--- src/rtl/period_meter_pkg.sv ---
// Shared constants and FSM encoding for the period meter.
// Imported by the top and the edge-detect sub-module.
package period_meter_pkg;

   localparam int unsigned CLK_HZ = 4000000;
   localparam int unsigned CNT_W  = 19;

   typedef enum logic {
      ST_IDLE = 1'b0,
      ST_MEAS = 1'b1
   } state_e;

endpackage

--- src/rtl/period_meter_sync_edge.sv ---
// Two-flop synchronizer plus one delay stage and rising-edge detect.
// Flops reset high so a signal held high through reset gives no edge.
module period_meter_sync_edge
   import period_meter_pkg::*;
(
   input  logic clk_i,
   input  logic rst_ni,
   input  logic sig_i,
   output logic rise_o
);

   logic s1_q, s2_q, s3_q;

   always_ff @(posedge clk_i) begin
      if (!rst_ni) begin
         s1_q <= 1'b1;
         s2_q <= 1'b1;
         s3_q <= 1'b1;
      end else begin
         s1_q <= sig_i;
         s2_q <= s1_q;
         s3_q <= s2_q;
      end
   end

   assign rise_o = s2_q & ~s3_q;

endmodule

--- src/rtl/period_meter.sv ---
// Measures rising-edge to rising-edge period of a slow input in clock
// cycles, with valid strobe, stability lock and sticky timeout flag.
module period_meter #(
   parameter int unsigned CNT_W  = period_meter_pkg::CNT_W,
   parameter int unsigned TMO_CO = 400000,
   parameter int unsigned TOL    = 4
) (
   input  logic             CLK,
   input  logic             RST_N,
   input  logic             EN,
   input  logic             SIG_IN,
   output logic [CNT_W-1:0] PERIOD,
   output logic             VALID,
   output logic             LOCK,
   output logic             TIMEOUT
);
   import period_meter_pkg::*;

   if (TMO_CO < 2 || 64'(TMO_CO) >= (64'd1 << CNT_W)) begin : g_bad_tmo
      $error("TMO_CO does not fit the cycle counter");
   end

   localparam logic [CNT_W-1:0] CNT_LAST = CNT_W'(TMO_CO - 1);
   localparam logic [CNT_W:0]   TOL_X    = (CNT_W + 1)'(TOL);

   logic             rise;
   state_e           state_q, state_d;
   logic [CNT_W-1:0] cnt_q, cnt_d;
   logic [CNT_W-1:0] period_q, period_d;
   logic [CNT_W-1:0] prev_q, prev_d;
   logic             valid_q, valid_d;
   logic             lock_q, lock_d;
   logic             tmo_q, tmo_d;
   logic [CNT_W-1:0] cnt_inc;
   logic [CNT_W:0]   ext_new, ext_prev, diff;

   period_meter_sync_edge u_sync (
      .clk_i  (CLK),
      .rst_ni (RST_N),
      .sig_i  (SIG_IN),
      .rise_o (rise)
   );

   assign cnt_inc  = cnt_q + CNT_W'(1);
   assign ext_new  = {1'b0, cnt_inc};
   assign ext_prev = {1'b0, prev_q};
   assign diff     = (ext_new >= ext_prev) ? ext_new - ext_prev
                                           : ext_prev - ext_new;

   always_comb begin
      state_d  = state_q;
      cnt_d    = cnt_q;
      period_d = period_q;
      prev_d   = prev_q;
      valid_d  = 1'b0;
      lock_d   = lock_q;
      tmo_d    = tmo_q;
      if (!EN) begin
         state_d = ST_IDLE;
         cnt_d   = '0;
         prev_d  = '0;
         lock_d  = 1'b0;
      end else begin
         unique case (state_q)
            ST_IDLE: begin
               cnt_d = '0;
               if (rise) begin
                  state_d = ST_MEAS;
               end
            end
            ST_MEAS: begin
               cnt_d = cnt_inc;
               // An edge on the last count still yields a period.
               if (rise) begin
                  period_d = cnt_inc;
                  prev_d   = cnt_inc;
                  valid_d  = 1'b1;
                  tmo_d    = 1'b0;
                  cnt_d    = '0;
                  lock_d   = (diff <= TOL_X) && (prev_q != '0);
               end else if (cnt_q == CNT_LAST) begin
                  state_d = ST_IDLE;
                  cnt_d   = '0;
                  prev_d  = '0;
                  tmo_d   = 1'b1;
                  lock_d  = 1'b0;
               end
            end
            default: state_d = ST_IDLE;
         endcase
      end
   end

   always_ff @(posedge CLK) begin
      if (!RST_N) begin
         state_q  <= ST_IDLE;
         cnt_q    <= '0;
         period_q <= '0;
         prev_q   <= '0;
         valid_q  <= 1'b0;
         lock_q   <= 1'b0;
         tmo_q    <= 1'b0;
      end else begin
         state_q  <= state_d;
         cnt_q    <= cnt_d;
         period_q <= period_d;
         prev_q   <= prev_d;
         valid_q  <= valid_d;
         lock_q   <= lock_d;
         tmo_q    <= tmo_d;
      end
   end

   assign PERIOD  = period_q;
   assign VALID   = valid_q;
   assign LOCK    = lock_q;
   assign TIMEOUT = tmo_q;

endmodule

--- config.mk ---
export PLATFORM = ihp-sg13g2
export DESIGN_NAME = period_meter
export DESIGN_NICKNAME = d
export VERILOG_FILES = /design/src/rtl/period_meter_pkg.sv /design/src/rtl/period_meter_sync_edge.sv /design/src/rtl/period_meter.sv
export SDC_FILE = /design/constraint.sdc
export NUM_CORES = 1
export LEC_CHECK = 0
export ABC_AREA = 1
export BUFFER_PORTS_ARGS = -buffer_cell sg13g2_buf_4
export CORE_MARGIN = 20
export CORE_UTILIZATION = 56
export DETAILED_ROUTE_END_ITERATION = 10
export PLACE_DENSITY = 0.83
export SLEW_MARGIN = 20
export SYNTH_ARGS = -nofsm -noshare
export SYNTH_HDL_FRONTEND = slang
export SYNTH_SLANG_ARGS = --single-unit
--- constraint.sdc ---
create_clock -name CLK -period 2.6 [get_ports CLK]
set_clock_uncertainty 0.05 [all_clocks]
set_input_delay 0.52 -clock CLK [delete_from_list [all_inputs] [get_ports CLK]]
set_output_delay 0.52 -clock CLK [all_outputs]
set_load 0.005 [all_outputs]
==> results.py, run 1 <==
metrics = {
    "placement": {
        "io_buffers": 25,
        "placed_cell_area_sq_mm": 0.009883,
        "dpl.hpwl_um": 15830,
        "gp_congestion": 0.5587,
    },
    "synthesis": {
        "synthSimpleGateAreaFrac_pct": 39.86,
        "syn_inst": 714,
        "synth.distinct_cells": 31,
        "synth_top_cell_by_area": "dfrbpq_1",
        "ys_seq_elements": 64,
        "synthMuxAreaShare_pct": 0,
        "yosysSeqAreaShare_pct": 37.48,
        "ys_top_cells_by_area": "dfrbpq_1, nand2_1, inv_1",
        "synth_compound_area_share_pct": 11.04,
        "syn_area_sq_mm": 0.008366,
        "synth_comb_area_leader": "simple AND/OR/NAND/NOR gates",
        "avgSynthCellArea_sq_um": 11.72,
        "synthXorXnorAreaFrac_pct": 1.908,
        "synth_warnings": 1,
        "synth_top_area_share_pct": 37.48,
    },
    "hold_path": {
        "hold_path.class": "reg -> reg",
        "worstHoldStart": "u_sync.s1_q$_SDFF_PN1_",
        "hold_depth": 1,
    },
    "sta": {
        "fin_crit_ns": 2.949,
        "hold_ws_ns": 0.2322,
        "rsz0062_at_grt": "true",
        "drv_fanout": 1,
        "finalHoldViolCount": 0,
        "fin_ws_ns": -0.3489,
        "maxSlewViolCount": 0,
        "slew_headroom_pct": 87.37,
        "max_freq_mhz": 339.1,
        "period_share_pct": 113.4,
        "worst_pin_slew_ns": 0.3168,
        "finalSetupViolCount": 1,
    },
    "cells_and_area": {
        "final_core_util_pct": 75.73,
        "finalInstanceArea_sq_mm": 0.01082,
        "mostFrequentLayoutCell": "nand2_1",
        "syn2layout_area_growth_pct": 29.32,
        "diodes": 0,
        "nets": 971,
        "final_cell_mix": "nand2_1, buf_1, inv_1, nor2_1",
        "layout-drive-gt1-share_pct": 13.16,
        "n_fill_cell": 637,
        "regArea_sq_mm": 0.003135,
        "multi_input_area_sq_mm": 0.004570,
    },
    "route": {
        "vias": 5510,
        "via_per_inst": 5.710,
        "dr.pass1.iters": 4,
        "ant_nets": 0,
        "avgRoutedWirePerCell_um": 20.90,
        "drt_iter0_markers": 394,
        "drc_errors": 0,
        "drt_wl_total_um": 20170,
    },
    "grt": {
        "grt.total_usage_pct": 10.25,
        "antenna_found_initial": 0,
        "grt_max_degree": 17,
        "grt_pass1_wl_um": 31180,
        "grt_pass1_vias": 5168,
        "overflow": 0,
    },
    "clock_tree": {
        "cts-buffers-inserted": 17,
        "clk_pin_slew_ns": 0.04,
        "clock_latency_ns": 0.33,
        "cts.sinks": 64,
        "cts_max_level": 4,
        "cts-root-buf": "buf_4",
        "cts_tree": "built",
        "hold_buffers": 0,
        "clockBufferDepth": 2,
    },
    "floorplan": {
        "die_y_um": 162.2,
        "rows": 31,
        "nWellTaps": 0,
        "die_width_um": 162.2,
        "floorplan.die_area_sq_mm": 0.02632,
        "ios": 26,
        "fp.coreArea_sq_mm": 0.01429,
        "start_util_pct": 58.56,
    },
    "worst_setup_path": {
        "critPathMaxStageDelay_ns": 0.21,
        "rr_worst_depth": 26,
        "crit_required_ns": 2.75,
        "worstPathArrival_ns": 3.10,
        "path_class": "reg -> reg",
        "crit_path_top_delay_cell": "nand3_1",
        "critPathLaunchType": "register",
        "cp-startpoint": "cnt_q[0]$_SDFF_PP0_",
        "r2r-start": "cnt_q[0]$_SDFF_PP0_",
        "crit_path_end_kind": "register",
        "cp_max_fo": 4,
        "crit_path_frequent_cell": "nand2_1",
    },
    "flow_run": {
        "drv_cap": 0,
    },
    "status": {
        "violations": "fanout limit, setup timing",
        "outcome": "complete, but fails checks",
    },
    "power": {
        "pwr_density_cell_mw_per_mm2": 194.3,
        "vdd.ir_drop.worst_uv": 5074,
        "p_leak_nw": 287.5,
    },
}
==> registers in the layout (all words and copies together), names as in the netlist <==
register	cells
VALID	1
cnt_q	19
PERIOD	19
state_q	1
TIMEOUT	1
u_sync.s1_q	1
u_sync.s3_q	1
u_sync.s2_q	1
LOCK	1
prev_q	19
==> critical path: cells and delay by family, from the launching register on <==
| family | cells | cell delay, ns |
|---|---|---|
| AOI/OAI and AO/OA | 1 | 0.06 |
| buffers and inverters | 3 | 0.27 |
| DFF | 1 | 0.18 |
| and+or+nand+nor | 22 | 2.25 |
==> what timing repair did <==
| item | 4_1_cts | 5_1_grt |
|---|---|---|
| gates resized for setup | 21 | 31 |
| pin swaps | 26 | 32 |
| setup buffers | 32 | 14 |
| endpoints found under the hold margin | 0 | 0 |
| setup endpoints to repair | 1 | 1 |
==> through the flow <==
step	setup WS, ns	power [W]	TNS (ns)	std cells
2_1_floorplan	-0.003840	0.001360	-0.003840	777
3_3_place_gp	-0.1455	0.001366	-0.1455	903
3_5_place_dp	-0.2756	0.001367	-0.2756	903
4_1_cts	-0.2073	0.002104	-0.2073	952
5_1_grt	-0.5419	0.002149	-0.5419	965
6_report	-0.3489	0.002103	-0.3489	965
==> kinds of logic after synthesis <==
group                     Yosys count
AOI/OAI and AO/OA                  99
and+or+nand+nor                   409
DFF                                64
xor gates and xnor gates           11
other                               1
buffers and inverters             130
==> layout make-up <==
type | count | share of cell area (%)
inverters | 113 | 5.786
clock buffers | 17 | 3.622
tie cells | 64 | 4.293
repair buffers | 188 | 15.08
multi-input cells | 519 | 42.24
flip-flops and latches | 64 | 28.98
==> final timing paths <==
path         slack, ns                endpoint
max              -0.35       LOCK$_SDFFE_PN0P_
max reg2reg      -0.35       LOCK$_SDFFE_PN0P_
min reg2reg       0.23  u_sync.s2_q$_SDFF_PN1_
min               0.23  u_sync.s2_q$_SDFF_PN1_
==> cells in the mapped netlist <==
master      n
a21o_1      3
a21oi_1    44
a21oi_2     1
a221oi_1    1
a22oi_1     2
and2_1      2
and3_1      2
buf_1      11
buf_2       2
buf_4       1
buf_8       3
dfrbpq_1   64
inv_1     109
inv_2       4
nand2_1   186
nand2_2    14
nand2b_1   25
nand2b_2    4
nand3_1    62
nand3b_1    1
nand4_1     6
nor2_1     79
nor2_2      5
nor2b_1    11
nor3_1      3
nor3_2      2
nor4_1      7
o21ai_1    48
tiehi       1
xnor2_1     9
xor2_1      2
==> report_power, final <==
part	total, W	internal, W	switching (W)
combinational	0.0000275	0.00000505	0.0000224
clock	0.000746	0.000463	0.000283
sequential	0.00133	0.00133	0.000000444
==> metal layers <==
layer / GRT usage (%) / up-vias / wire length (um) / part of all wire (%)
Metal1: - / 2736 / - / -
Metal2: 26.88 / 2459 / 9851 / 49
Metal3: 15.12 / 307 / 8451 / 42
Metal4: 0.5236 / 8 / 1820 / 9.0
Metal5: 0 / - / 48 / 0.24
Power figures use the tool's default switching activity.
==> run 2: changes to the inputs <==
- ABC_AREA: 1 -> default
- ABC_CLOCK_PERIOD_IN_PS: default -> 2600
- CORE_UTILIZATION: 56 -> 58
- PLACE_DENSITY: 0.83 -> 0.84
==> run 2 against run 1 <==
The flow still finishes with violations (fanout limit, setup timing). Flip-flop and latch count stayed put. Critical path depth is 9 lower. Register-to-register slack better by 0.19 ns. Synthesized area increased by 31%. Utilization decreased by 1.9 points. Clock-buffer cell count rose by 15. First-iteration DRC count grew 53%. Synthesized cell count grew 19%. Worst setup slack better by 0.19 ns. Die area up 20%. Largest cell class unchanged.
==> results.py, run 2 <==
metrics = {
    "floorplan": {
        "nWellTaps": 0,
        "start_util_pct": 60.34,
        "die_width_um": 177.5,
        "fp.coreArea_sq_mm": 0.01816,
        "die_y_um": 177.5,
        "rows": 35,
        "floorplan.die_area_sq_mm": 0.03149,
        "ios": 26,
    },
    "synthesis": {
        "yosysSeqAreaShare_pct": 28.61,
        "ys_seq_elements": 64,
        "avgSynthCellArea_sq_um": 12.91,
        "ys_top_cells_by_area": "dfrbpq_1, xnor2_1, nor2_1",
        "synth.most_common_cell": "nor2_1",
        "synth_warnings": 1,
        "synth_commonest_cells": "nor2_1, nand2_1, o21ai_1, dfrbpq_1, buf_1",
        "synth.distinct_cells": 34,
        "synth_flop_cell": "dfrbpq_1",
        "syn_area_sq_mm": 0.01096,
        "synth_top_area_share_pct": 28.61,
        "synth_top_cell_by_area": "dfrbpq_1",
        "syn_inst": 849,
    },
    "cells_and_area": {
        "nets": 1113,
        "regArea_sq_mm": 0.003153,
        "mostFrequentLayoutCell": "buf_1",
        "final_core_util_pct": 73.87,
        "multi_input_area_sq_mm": 0.006819,
        "syn2layout_area_growth_pct": 22.42,
        "final_cell_mix": "buf_1, nor2_1, nand2_1, o21ai_1, tiehi",
        "n_fill_cell": 812,
        "diodes": 0,
        "layout-drive-gt1-share_pct": 10.70,
    },
    "route": {
        "avgRoutedWirePerCell_um": 25.20,
        "drc_errors": 0,
        "drt_wl_total_um": 28270,
        "ant_nets": 0,
        "dr.pass1.iters": 5,
        "vias": 7376,
        "via_per_inst": 6.574,
        "route.metal4.wl_um": 3658,
        "wl_metal2_um": 12590,
        "drt_iter0_markers": 604,
        "metal3_length_um": 11810,
    },
    "worst_setup_path": {
        "r2r-end": "LOCK$_SDFFE_PN0P_",
        "worstPathArrival_ns": 2.92,
        "crit_path_end_kind": "register",
        "rr_worst_depth": 17,
        "rrSetupSlack_ns": -0.16,
        "r2r-start": "cnt_q[4]$_SDFF_PP0_",
        "critPathLaunchType": "register",
        "cp_max_fo": 4,
        "path_class": "reg -> reg",
        "crit_required_ns": 2.76,
    },
    "power": {
        "vdd.ir_drop.worst_uv": 6450,
        "pwr_density_cell_mw_per_mm2": 164.5,
        "p_leak_nw": 388.4,
        "seqPwrFrac_pct": 60.2,
        "p_sw_w": 0.0003423,
        "p_comb_share_pct": 1.4,
        "p_int_w": 0.001864,
        "pwr-share-clk_pct": 38.4,
        "swShare_pct": 15.51,
    },
    "hold_path": {
        "whs_endpoint": "u_sync.s2_q$_SDFF_PN1_",
        "hold_depth": 1,
        "hold_path.class": "reg -> reg",
        "worstHoldStart": "u_sync.s1_q$_SDFF_PN1_",
    },
    "sta": {
        "hold_ws_ns": 0.2227,
        "fin_ws_ns": -0.1592,
        "fin_crit_ns": 2.759,
        "finalHoldViolCount": 0,
        "slew_headroom_pct": 83.31,
        "maxSlewViolCount": 0,
        "period_share_pct": 106.1,
        "drv_fanout": 1,
        "rsz0062_at_grt": "true",
        "max_freq_mhz": 362.4,
        "finalSetupViolCount": 1,
        "worst_pin_slew_ns": 0.4184,
    },
    "status": {
        "violations": "fanout limit, setup timing",
        "outcome": "complete, but fails checks",
    },
    "grt": {
        "grt_pass1_vias": 6760,
        "grt_max_degree": 17,
        "grt.total_usage_pct": 12.08,
        "antenna_found_initial": 0,
        "grt_pass1_wl_um": 43900,
        "overflow": 0,
    },
    "placement": {
        "dpl.hpwl_um": 20890,
        "gp_congestion": 0.5169,
        "io_buffers": 25,
    },
    "clock_tree": {
        "cts_max_level": 4,
        "cts_tree": "built",
        "cts.sinks": 64,
        "clock_latency_ns": 0.34,
        "cts-root-buf": "buf_4",
        "cts-buffers-inserted": 17,
        "clockBufferDepth": 2,
        "clk_pin_slew_ns": 0.04,
    },
    "flow_run": {
        "drv_cap": 0,
    },
}
==> run 2: changes by cell type in the layout (fill, tap and decap cells not counted), moves of 24 or more <==
cell	before	now
nand3_1	62	29
nor2_1	69	102
a21o_1	3	47
nand2_2	37	1
nand2_1	163	69
buf_1	149	202
inv_1	107	37
and2_1	2	26
xnor2_1	9	53
buf_2	8	35
==> run 2: repair_timing <==
item | 4_1_cts | 5_1_grt
hold buffers | 0 | 0
endpoints found under the setup margin | 1 | 1
pin swaps | 38 | 22
setup buffers | 48 | 14
gates resized for setup | 29 | 9
==> run 2: layer usage <==
layer,vias up,global-route usage [%],part of all wire [%]
Metal1,3443,-,-
Metal2,3312,30.65,45
Metal3,592,17.81,42
Metal4,29,1.593,13
Metal5,-,0,0.75
==> run 2: worst max-delay path, cell delays in order, from the launching register on <==
cell,delay [ns]
dfrbpq_2,0.21
and3_2,0.19
buf_2,0.10
nand4_1,0.17
buf_1,0.11
nand3b_1,0.10
nand3_1,0.11
nand4_1,0.13
or4_1,0.28
nand4_1,0.10
a221oi_1,0.11
nor4_2,0.18
buf_1,0.12
mux2_2,0.18
a221oi_1,0.16
xnor2_1,0.13
nand4_1,0.13
o21ai_1,0.09
==> run 2: cell type report <==
| class | count | area share (%) |
|---|---|---|
| Multi-Input combinational cell | 664 | 50.82 |
| Inverter | 37 | 1.501 |
| Sequential cell | 64 | 23.51 |
| Clock buffer | 32 | 3.733 |
| Tie cell | 64 | 3.462 |
| Timing Repair Buffer | 261 | 16.97 |
==> run 2: how the worst max path moves through the flow <==
stage / start / endpoint / slack, ns / cells after the start
global route: cnt_q[5]$_SDFF_PP0_ / LOCK$_SDFFE_PN0P_ / -0.30 / 18
CTS: cnt_q[2]$_SDFF_PP0_ / LOCK$_SDFFE_PN0P_ / -0.02 / 16
global placement: cnt_q[1]$_SDFF_PP0_ / LOCK$_SDFFE_PN0P_ / -0.17 / 17
floorplan: cnt_q[2]$_SDFF_PP0_ / LOCK$_SDFFE_PN0P_ / -0.06 / 17
detailed placement: cnt_q[1]$_SDFF_PP0_ / LOCK$_SDFFE_PN0P_ / -0.18 / 17
finish: cnt_q[4]$_SDFF_PP0_ / LOCK$_SDFFE_PN0P_ / -0.16 / 17
==> run 2: kinds of logic (layout without fill, tap and decap cells) <==
family	after synthesis	after routing	share of synthesized area, %
AO/OA/AOI/OAI	207	207	20.05
XOR/XNOR	65	65	8.610
buffers and inverters	120	330	9.686
flip-flops	64	64	28.61
multiplexers	14	14	2.335
other	1	64	0.06623
AND/OR/NAND/NOR	378	378	30.65
==> run 2: power groups by stage <==
stage               Sequential (W)  Combinational [W]  Clock [W]
finish                     0.00133          0.0000300   0.000847
global route               0.00133          0.0000340   0.000901
CTS                        0.00133          0.0000271   0.000854
detailed placement         0.00134          0.0000270          0
global placement           0.00134          0.0000265          0
floorplan                  0.00134          0.0000191          0
==> run 2: per-stage QoR <==
stage               power, W  setup TNS [ns]  std cells  worst slack, ns  area (sq um)
detailed placement  0.001370         -0.1778       1030          -0.1778         12330
floorplan           0.001362        -0.05932        912         -0.05932         11420
global placement    0.001369         -0.1734       1030          -0.1734         12330
finish              0.002207         -0.1592       1122          -0.1592         13420
global route        0.002263         -0.3034       1122          -0.3034         13420
CTS                 0.002211        -0.01680       1109         -0.01680         13280
